===== src/rtl/fp32_pkg.sv =====
// Shared binary32 definitions for the pipelined multiplier: field widths, rounding
// modes, operand classes, and classification / leading-zero helper functions.
package fp32_pkg;

  localparam int EXP_W = 8;
  localparam int MAN_W = 23;
  localparam int BIAS  = 127;
  localparam logic [31:0] QNAN = 32'h7FFF_FFFF;

  typedef enum logic [1:0] {
    RM_RNE = 2'b00,
    RM_RTZ = 2'b01,
    RM_RUP = 2'b10,
    RM_RDN = 2'b11
  } rm_e;

  typedef enum logic [2:0] {
    CLS_ZERO = 3'd0,
    CLS_SUB  = 3'd1,
    CLS_NORM = 3'd2,
    CLS_INF  = 3'd3,
    CLS_NAN  = 3'd4
  } op_class_e;

  typedef enum logic [1:0] {
    KIND_FINITE = 2'd0,
    KIND_NAN    = 2'd1,
    KIND_INF    = 2'd2,
    KIND_ZERO   = 2'd3
  } res_kind_e;

  function automatic op_class_e classify(input logic [EXP_W-1:0] e, input logic [MAN_W-1:0] m);
    op_class_e c;
    if (e == {EXP_W{1'b1}}) begin
      c = (m == {MAN_W{1'b0}}) ? CLS_INF : CLS_NAN;
    end else if (e == {EXP_W{1'b0}}) begin
`ifdef FPMUL_FTZ_EN
      c = CLS_ZERO;
`else
      c = (m == {MAN_W{1'b0}}) ? CLS_ZERO : CLS_SUB;
`endif
    end else begin
      c = CLS_NORM;
    end
    return c;
  endfunction

  // Position of the highest set bit counted from bit 47; callers guarantee v != 0.
  function automatic logic [5:0] lzc48(input logic [47:0] v);
    logic [5:0] n;
    n = 6'd47;
    for (int i = 0; i < 48; i++) begin
      n = v[i] ? 6'(47 - i) : n;
    end
    return n;
  endfunction

endpackage


===== src/rtl/fp32_round_norm.sv =====
// Second-stage datapath: normalise the raw significand product, denormalise tiny
// results with sticky collection, round, and produce the final word plus flags.
module fp32_round_norm
  import fp32_pkg::*;
(
  input  res_kind_e         i_kind,
  input  logic              i_sign,
  input  logic [47:0]       i_prod,
  input  logic signed [9:0] i_exp,
  input  rm_e               i_rm,
  output logic              o_sign,
  output logic [EXP_W-1:0]  o_exp,
  output logic [MAN_W-1:0]  o_man,
  output logic              o_invalid,
  output logic              o_overflow,
  output logic              o_underflow,
  output logic              o_inexact,
  output logic              o_zero
);

  logic [5:0]        w_lz;
  logic [5:0]        w_sh;
  logic [47:0]       w_norm;
  logic [47:0]       w_mask;
  logic [47:0]       w_shifted;
  logic signed [9:0] w_exp_n;
  logic signed [9:0] w_sh_full;
  logic signed [9:0] w_exp_b;
  logic signed [9:0] w_exp_r;
  logic              w_tiny;
  logic              w_lost;
  logic              w_guard;
  logic              w_sticky;
  logic              w_inc;
  logic              w_carry;
  logic              w_hidden;
  logic              w_ovf;
  logic              w_ovf_inf;
  logic [23:0]       w_sig;
  logic [24:0]       w_sig_r;
  logic [MAN_W-1:0]  w_man_r;

  // w_norm has its leading one at bit 47; w_exp_n is the matching biased exponent.
  assign w_lz      = lzc48(i_prod);
  assign w_norm    = i_prod << w_lz;
  assign w_exp_n   = i_exp + 10'sd1 - $signed({4'b0000, w_lz});
  assign w_tiny    = (w_exp_n < 10'sd1);
  assign w_sh_full = 10'sd1 - w_exp_n;

  // Denormalising shift distance, saturated once every bit is already sticky.
  always_comb begin
    w_sh = 6'd0;
    if (!w_tiny) begin
      w_sh = 6'd0;
    end else if (w_sh_full > 10'sd48) begin
      w_sh = 6'd48;
    end else begin
      w_sh = w_sh_full[5:0];
    end
  end

  // Bits pushed below the significand by the denormalising shift.
  always_comb begin
    w_mask = 48'd0;
    if (w_sh == 6'd48) begin
      w_mask = {48{1'b1}};
    end else begin
      w_mask = (48'd1 << w_sh) - 48'd1;
    end
  end

  assign w_shifted = w_norm >> w_sh;
  assign w_lost    = |(w_norm & w_mask);
  assign w_exp_b   = w_tiny ? 10'sd1 : w_exp_n;
  assign w_sig     = w_shifted[47:24];
  assign w_guard   = w_shifted[23];
  assign w_sticky  = (|w_shifted[22:0]) | w_lost;

  // Round-increment decision for the selected mode.
  always_comb begin
    w_inc = 1'b0;
    case (i_rm)
      RM_RNE:  w_inc = w_guard & (w_sticky | w_sig[0]);
      RM_RTZ:  w_inc = 1'b0;
      RM_RUP:  w_inc = ~i_sign & (w_guard | w_sticky);
      RM_RDN:  w_inc = i_sign & (w_guard | w_sticky);
      default: w_inc = 1'b0;
    endcase
  end

  // A carry out of 24 bits renormalises; a subnormal reaching bit 23 becomes min-normal.
  assign w_sig_r   = {1'b0, w_sig} + {24'd0, w_inc};
  assign w_carry   = w_sig_r[24];
  assign w_exp_r   = w_exp_b + $signed({9'd0, w_carry});
  assign w_man_r   = w_carry ? w_sig_r[23:1] : w_sig_r[22:0];
  assign w_hidden  = w_carry | w_sig_r[23];
  assign w_ovf     = (w_exp_r >= 10'sd255);
  assign w_ovf_inf = (i_rm == RM_RNE) | ((i_rm == RM_RUP) & ~i_sign) | ((i_rm == RM_RDN) & i_sign);

  // Final word and flag selection, specials first.
  always_comb begin
    o_sign      = i_sign;
    o_exp       = {EXP_W{1'b0}};
    o_man       = {MAN_W{1'b0}};
    o_invalid   = 1'b0;
    o_overflow  = 1'b0;
    o_underflow = 1'b0;
    o_inexact   = 1'b0;
    o_zero      = 1'b0;
    case (i_kind)
      KIND_NAN: begin
        {o_sign, o_exp, o_man} = QNAN;
        o_invalid = 1'b1;
      end
      KIND_INF: begin
        o_exp      = {EXP_W{1'b1}};
        o_overflow = 1'b1;
      end
      KIND_ZERO: begin
        o_zero = 1'b1;
      end
      KIND_FINITE: begin
        if (w_ovf) begin
          o_overflow = 1'b1;
          o_inexact  = 1'b1;
          if (w_ovf_inf) begin
            o_exp = {EXP_W{1'b1}};
          end else begin
            o_exp = 8'hFE;
            o_man = {MAN_W{1'b1}};
          end
        end else begin
          o_inexact = w_guard | w_sticky;
          o_man     = w_man_r;
          o_exp     = w_hidden ? w_exp_r[7:0] : 8'd0;
          if (w_hidden) begin
            o_zero = 1'b0;
          end else if (w_man_r == {MAN_W{1'b0}}) begin
            o_zero = 1'b1;
          end else begin
`ifdef FPMUL_FTZ_EN
            o_man       = {MAN_W{1'b0}};
            o_zero      = 1'b1;
            o_underflow = 1'b1;
            o_inexact   = 1'b1;
`else
            o_underflow = 1'b1;
`endif
          end
        end
      end
      default: begin
        o_sign = 1'b0;
      end
    endcase
  end

endmodule


===== src/rtl/fp32_mul_pipe.sv =====
// Two-stage pipelined binary32 multiplier. Defining FPMUL_FTZ_EN treats subnormal
// inputs as zero and flushes subnormal results; the default build keeps gradual underflow.
module fp32_mul_pipe
  import fp32_pkg::*;
(
  input  logic             CLK,
  input  logic             RST,
  input  logic             Sx,
  input  logic [EXP_W-1:0] Ex,
  input  logic [MAN_W-1:0] Mx,
  input  logic             Sy,
  input  logic [EXP_W-1:0] Ey,
  input  logic [MAN_W-1:0] My,
  input  logic [1:0]       R_mode,
  output logic             Sz,
  output logic [EXP_W-1:0] Ez,
  output logic [MAN_W-1:0] Mz,
  output logic             invalid_flagex,
  output logic             overflow_flagex,
  output logic             underflow_flagex,
  output logic             inexact_flagex,
  output logic             zero_flagex
);

  op_class_e         w_cls_x;
  op_class_e         w_cls_y;
  res_kind_e         w_kind;
  logic [23:0]       w_sig_x;
  logic [23:0]       w_sig_y;
  logic [EXP_W-1:0]  w_eff_x;
  logic [EXP_W-1:0]  w_eff_y;
  logic signed [9:0] w_exp_sum;

  logic              r_live;
  res_kind_e         r_kind;
  logic              r_sign;
  logic [47:0]       r_prod;
  logic signed [9:0] r_exp;
  rm_e               r_rm;

  logic              w_sz;
  logic [EXP_W-1:0]  w_ez;
  logic [MAN_W-1:0]  w_mz;
  logic              w_inv;
  logic              w_ovf;
  logic              w_unf;
  logic              w_inx;
  logic              w_zer;

  logic              r_sz;
  logic [EXP_W-1:0]  r_ez;
  logic [MAN_W-1:0]  r_mz;
  logic              r_inv;
  logic              r_ovf;
  logic              r_unf;
  logic              r_inx;
  logic              r_zer;

  // Subnormals carry hidden bit 0 and an effective exponent of 1.
  assign w_cls_x   = classify(Ex, Mx);
  assign w_cls_y   = classify(Ey, My);
  assign w_sig_x   = {(w_cls_x == CLS_NORM), Mx};
  assign w_sig_y   = {(w_cls_y == CLS_NORM), My};
  assign w_eff_x   = (Ex == {EXP_W{1'b0}}) ? 8'd1 : Ex;
  assign w_eff_y   = (Ey == {EXP_W{1'b0}}) ? 8'd1 : Ey;
  assign w_exp_sum = $signed({2'b00, w_eff_x}) + $signed({2'b00, w_eff_y}) - 10'(BIAS);

  // Special-operand resolution in priority order: NaN/0*inf, inf, zero.
  always_comb begin
    w_kind = KIND_FINITE;
    if ((w_cls_x == CLS_NAN) || (w_cls_y == CLS_NAN) ||
        ((w_cls_x == CLS_ZERO) && (w_cls_y == CLS_INF)) ||
        ((w_cls_x == CLS_INF) && (w_cls_y == CLS_ZERO))) begin
      w_kind = KIND_NAN;
    end else if ((w_cls_x == CLS_INF) || (w_cls_y == CLS_INF)) begin
      w_kind = KIND_INF;
    end else if ((w_cls_x == CLS_ZERO) || (w_cls_y == CLS_ZERO)) begin
      w_kind = KIND_ZERO;
    end else begin
      w_kind = KIND_FINITE;
    end
  end

  // Stage 1 registers; r_live keeps outputs at zero until real data reaches stage 2.
  always_ff @(posedge CLK or negedge RST) begin
    if (!RST) begin
      r_live <= 1'b0;
      r_kind <= KIND_FINITE;
      r_sign <= 1'b0;
      r_prod <= 48'd0;
      r_exp  <= 10'sd0;
      r_rm   <= RM_RNE;
    end else begin
      r_live <= 1'b1;
      r_kind <= w_kind;
      r_sign <= Sx ^ Sy;
      r_prod <= 48'(w_sig_x) * 48'(w_sig_y);
      r_exp  <= w_exp_sum;
      r_rm   <= rm_e'(R_mode);
    end
  end

  fp32_round_norm u_round_norm (
    .i_kind      (r_kind),
    .i_sign      (r_sign),
    .i_prod      (r_prod),
    .i_exp       (r_exp),
    .i_rm        (r_rm),
    .o_sign      (w_sz),
    .o_exp       (w_ez),
    .o_man       (w_mz),
    .o_invalid   (w_inv),
    .o_overflow  (w_ovf),
    .o_underflow (w_unf),
    .o_inexact   (w_inx),
    .o_zero      (w_zer)
  );

  // Stage 2 result and flag registers.
  always_ff @(posedge CLK or negedge RST) begin
    if (!RST) begin
      r_sz  <= 1'b0;
      r_ez  <= {EXP_W{1'b0}};
      r_mz  <= {MAN_W{1'b0}};
      r_inv <= 1'b0;
      r_ovf <= 1'b0;
      r_unf <= 1'b0;
      r_inx <= 1'b0;
      r_zer <= 1'b0;
    end else if (r_live) begin
      r_sz  <= w_sz;
      r_ez  <= w_ez;
      r_mz  <= w_mz;
      r_inv <= w_inv;
      r_ovf <= w_ovf;
      r_unf <= w_unf;
      r_inx <= w_inx;
      r_zer <= w_zer;
    end else begin
      r_sz  <= 1'b0;
      r_ez  <= {EXP_W{1'b0}};
      r_mz  <= {MAN_W{1'b0}};
      r_inv <= 1'b0;
      r_ovf <= 1'b0;
      r_unf <= 1'b0;
      r_inx <= 1'b0;
      r_zer <= 1'b0;
    end
  end

  assign Sz               = r_sz;
  assign Ez               = r_ez;
  assign Mz               = r_mz;
  assign invalid_flagex   = r_inv;
  assign overflow_flagex  = r_ovf;
  assign underflow_flagex = r_unf;
  assign inexact_flagex   = r_inx;
  assign zero_flagex      = r_zer;

endmodule


===== config.mk =====
export PLATFORM = asap7
export DESIGN_NAME = fp32_mul_pipe
export DESIGN_NICKNAME = d
export VERILOG_FILES = /design/src/rtl/fp32_pkg.sv /design/src/rtl/fp32_round_norm.sv /design/src/rtl/fp32_mul_pipe.sv
export SDC_FILE = /design/constraint.sdc
export NUM_CORES = 2
export LEC_CHECK = 0
export ABC_AREA = 0
export ABC_CLOCK_PERIOD_IN_PS = 2600
export BUFFER_PORTS_ARGS = -buffer_cell BUFx2_ASAP7_75t_R
export CORE_ASPECT_RATIO = 0.6
export CORE_MARGIN = 3
export CORE_UTILIZATION = 30
export CORNER = BC
export CTS_CLUSTER_SIZE = 30
export DETAILED_ROUTE_END_ITERATION = 12
export SLEW_MARGIN = 5
export SYNTH_ARGS = -nofsm -noshare
export SYNTH_HDL_FRONTEND = slang
export SYNTH_SLANG_ARGS = --single-unit

===== constraint.sdc =====
# times in ps, capacitances in fF
create_clock -name CLK -period 2600 [get_ports CLK]
set_input_delay 520 -clock CLK [delete_from_list [all_inputs] [get_ports CLK]]
set_output_delay 520 -clock CLK [all_outputs]
set_load 1 [all_outputs]

==> impl_metrics.json <==
{
  "status": "complete, no violations",
  "busiest_layer": "M2",
  "cts_resized": 0,
  "synth_cell_types": 49,
  "async_flop_share_pct": 100,
  "antenna_left": 0,
  "setup_viol": 0,
  "multi_input_area_sq_um": 372,
  "hold_buffers": 0,
  "synth_top_area_share_pct": 21.0,
  "maxSlewViolCount": 0,
  "startpoint_type": "input pin",
  "synth-main-ff-cell": "DFFASRHQNx1",
  "tns_ps": 0,
  "crit_top_cell": "FAx1",
  "groute.usage.overall_pct": 7.01,
  "io_pins": 105,
  "fill_cells": 7317,
  "rsz0062_at_grt": "no",
  "reg2reg_from": "r_prod[44]$_DFF_PN0_",
  "placeableCoreArea_sq_um": 1550,
  "drive_above_1_share_pct": 36.7,
  "grt_use_m2_pct": 18.3,
  "syn_area_sq_um": 473,
  "rows": 112,
  "fin_worst_skew_ps": 8.93,
  "worstSetupEndpointType": "flop",
  "max-clock-path-buffers": 2,
  "yosysSeqAreaShare_pct": 8.10,
  "cp.required_ps": 2630,
  "post-route-min-period_ps": 1622,
  "ys_ff_latch": 101,
  "avgSynthCellArea_sq_um": 0.108,
  "grt_overflow": 0,
  "use_m3_pct": 12.1,
  "worstSetupStartpoint": "Mx[4]",
  "cts.reportedPaths.clkPinSlew_ps": 12,
  "period_share_pct": 62.4,
  "vias": 37591,
  "endpoint": "r_prod[47]$_DFF_PN0_",
  "reg2reg_setup_slack_ps": 1261,
  "cts.sinks": 101,
  "syn_to_final_growth_pct": 1.56,
  "grt_pass1_vias": 33708,
  "maxCapViolCount": 0,
  "grt_pass1_wl_um": 19100,
  "start_util_pct": 30.5,
  "final-seq-area_sq_um": 38.3,
  "grt_start_max_net_pins": 83,
  "dieArea_sq_um": 2100,
  "synthCells": 4362,
  "place.gp.congestion": 0.624,
  "diodes": 0,
  "wire_per_inst_um": 2.71,
  "tightest_slew_ps": 234,
  "reg2reg_depth": 29,
  "reg2reg_to": "Mz[4]$_DFF_PN0_",
  "yosysMostFrequentCell": "INVx1",
  "die_w_um": 57.2,
  "worst_ep_arrival_time_ps": 1652,
  "drt-vias-per-instance": 8.07,
  "clock_latency_ps": 47,
  "min-delay-path-class": "reg -> reg",
  "cts-root-buf": "BUFx16f",
  "drt-initial-drc-count": 1277,
  "m4_usage_pct": 2.91,
  "cts_setup_buffers": 0,
  "hpwl_um": 10100,
  "maxSlewHeadroom_pct": 26.8,
  "fin_nets": 4871,
  "hold_viol_final": 0,
  "ys_warn_count": 1,
  "ys_top_cells_by_count": "INVx1 (953), AND2x2 (717), FAx1 (485), BUFx2 (258), AO21x1 (196)",
  "critPathMaxStageDelay_ps": 78,
  "cts_made_buffers": 9,
  "fmax_ghz": 0.616,
  "die_h_um": 36.7,
  "cts_tree": "built",
  "crit_path_top_delay_cell": "FAx1",
  "wl_um": 12600,
  "worstSetupPathType": "in -> reg",
  "yosysTopAreaCell": "FAx1",
  "drc": 0,
  "fin_util_pct": 31.0,
  "dr.pass1.iters": 5,
  "htree_levels": 3,
  "synth_area_leaders": "FAx1 (21%), AND2x2 (13%), INVx1 (8.8%), DFFASRHQNx1 (8.1%), XNOR2x2 (5.9%)",
  "numPortBuffers": 104,
  "path_max_fanout": 25
}
layout by cell type (no fill, tap or decap), types with 13 or more instances in the layout:
| master | n |
|---|---|
| AND2x2 | 717 |
| AND3x1 | 117 |
| AND4x1 | 68 |
| AND5x1 | 19 |
| AO21x1 | 196 |
| AO221x1 | 70 |
| AO22x1 | 20 |
| AO32x1 | 33 |
| AOI211x1 | 30 |
| AOI21x1 | 31 |
| BUFx2 | 104 |
| DFFASRHQNx1 | 101 |
| FAx1 | 485 |
| INVx1 | 953 |
| MAJx2 | 30 |
| NAND2x1 | 130 |
| NAND3x1 | 13 |
| NOR2x1 | 84 |
| OA211x2 | 131 |
| OA21x2 | 164 |
| OA22x2 | 18 |
| OAI21x1 | 40 |
| OR2x2 | 84 |
| OR3x1 | 132 |
| OR4x1 | 53 |
| OR5x1 | 20 |
| TIEHIx1 | 102 |
| XNOR2x2 | 173 |
| XOR2x2 | 82 |
critical path: cells and delay by family:
family,cells,cell delay (ps)
xor gates and xnor gates,2,50
buffers and inverters,5,88
adders and majority gates,8,282
and+or+nand+nor,9,219
AOI/OAI and AO/OA,22,465
kinds of logic (layout without fill, tap and decap cells):
group,Yosys count,after routing,synth area share (%)
AO/OA/AOI/OAI,813,813,20.4
XOR/XNOR,256,256,8.69
adder cells (fa/ha/maj),515,515,21.8
buffers and inverters,1225,1085,13.1
flip-flops,101,101,8.10
other,1,102,0.00926
AND/OR/NAND/NOR,1451,1451,27.9
how the worst min path moves through the flow:
stage | from | endpoint | slack (ps) | cells past startpoint
after floorplan | r_sign$_DFF_PN0_ | Sz$_DFF_PN0_ | 39 | 1
final | r_sign$_DFF_PN0_ | Sz$_DFF_PN0_ | 44 | 1
after global placement | r_sign$_DFF_PN0_ | Sz$_DFF_PN0_ | 43 | 1
after global routing | r_sign$_DFF_PN0_ | Sz$_DFF_PN0_ | 45 | 1
after detailed placement | r_sign$_DFF_PN0_ | Sz$_DFF_PN0_ | 44 | 1
after CTS | r_sign$_DFF_PN0_ | Sz$_DFF_PN0_ | 44 | 1
per-layer routing:
metal / wire, um / vias to the layer above
M1: - / 12748
M2: 4820 / 21217
M3: 5350 / 3342
M4: 2160 / 266
M5: 267 / 16
M6: 13 / 2
M7: 1 / -
through the flow:
stage,instance area [sq um],hold slack (ps),setup WS [ps],instances
after floorplan,477,38.9,990,4463
after global placement,475,42.8,952,4645
after detailed placement,475,44.1,942,4645
after CTS,480,44.3,985,4661
after global routing,480,45.2,950,4661
final,480,43.9,978,4661
final cells by class:
cell class / count / share of cell area, %
Multi-Input combinational cell: 3035 / 77.6
Sequential cell: 101 / 7.98
Clock buffer: 9 / 0.602
Timing Repair Buffer: 116 / 1.81
Inverter: 953 / 8.69
Clock inverter: 7 / 0.349
Tie cell: 102 / 0.930
Tap cell: 338 / 2.05
sequential cells by signal (all words and copies together) (netlist names):
| name | cells |
|---|---|
| underflow_flagex | 1 |
| Sz | 1 |
| r_prod | 48 |
| Mz | 23 |
| Ez | 8 |
| overflow_flagex | 1 |
| r_sign | 1 |
| invalid_flagex | 1 |
| r_exp | 10 |
| r_live | 1 |
| inexact_flagex | 1 |
| zero_flagex | 1 |
| r_rm | 2 |
| r_kind | 2 |
Power is left out: the tool's default activity adds up to more than one toggle a clock period on the data nets, which glitch-free logic cannot reach.
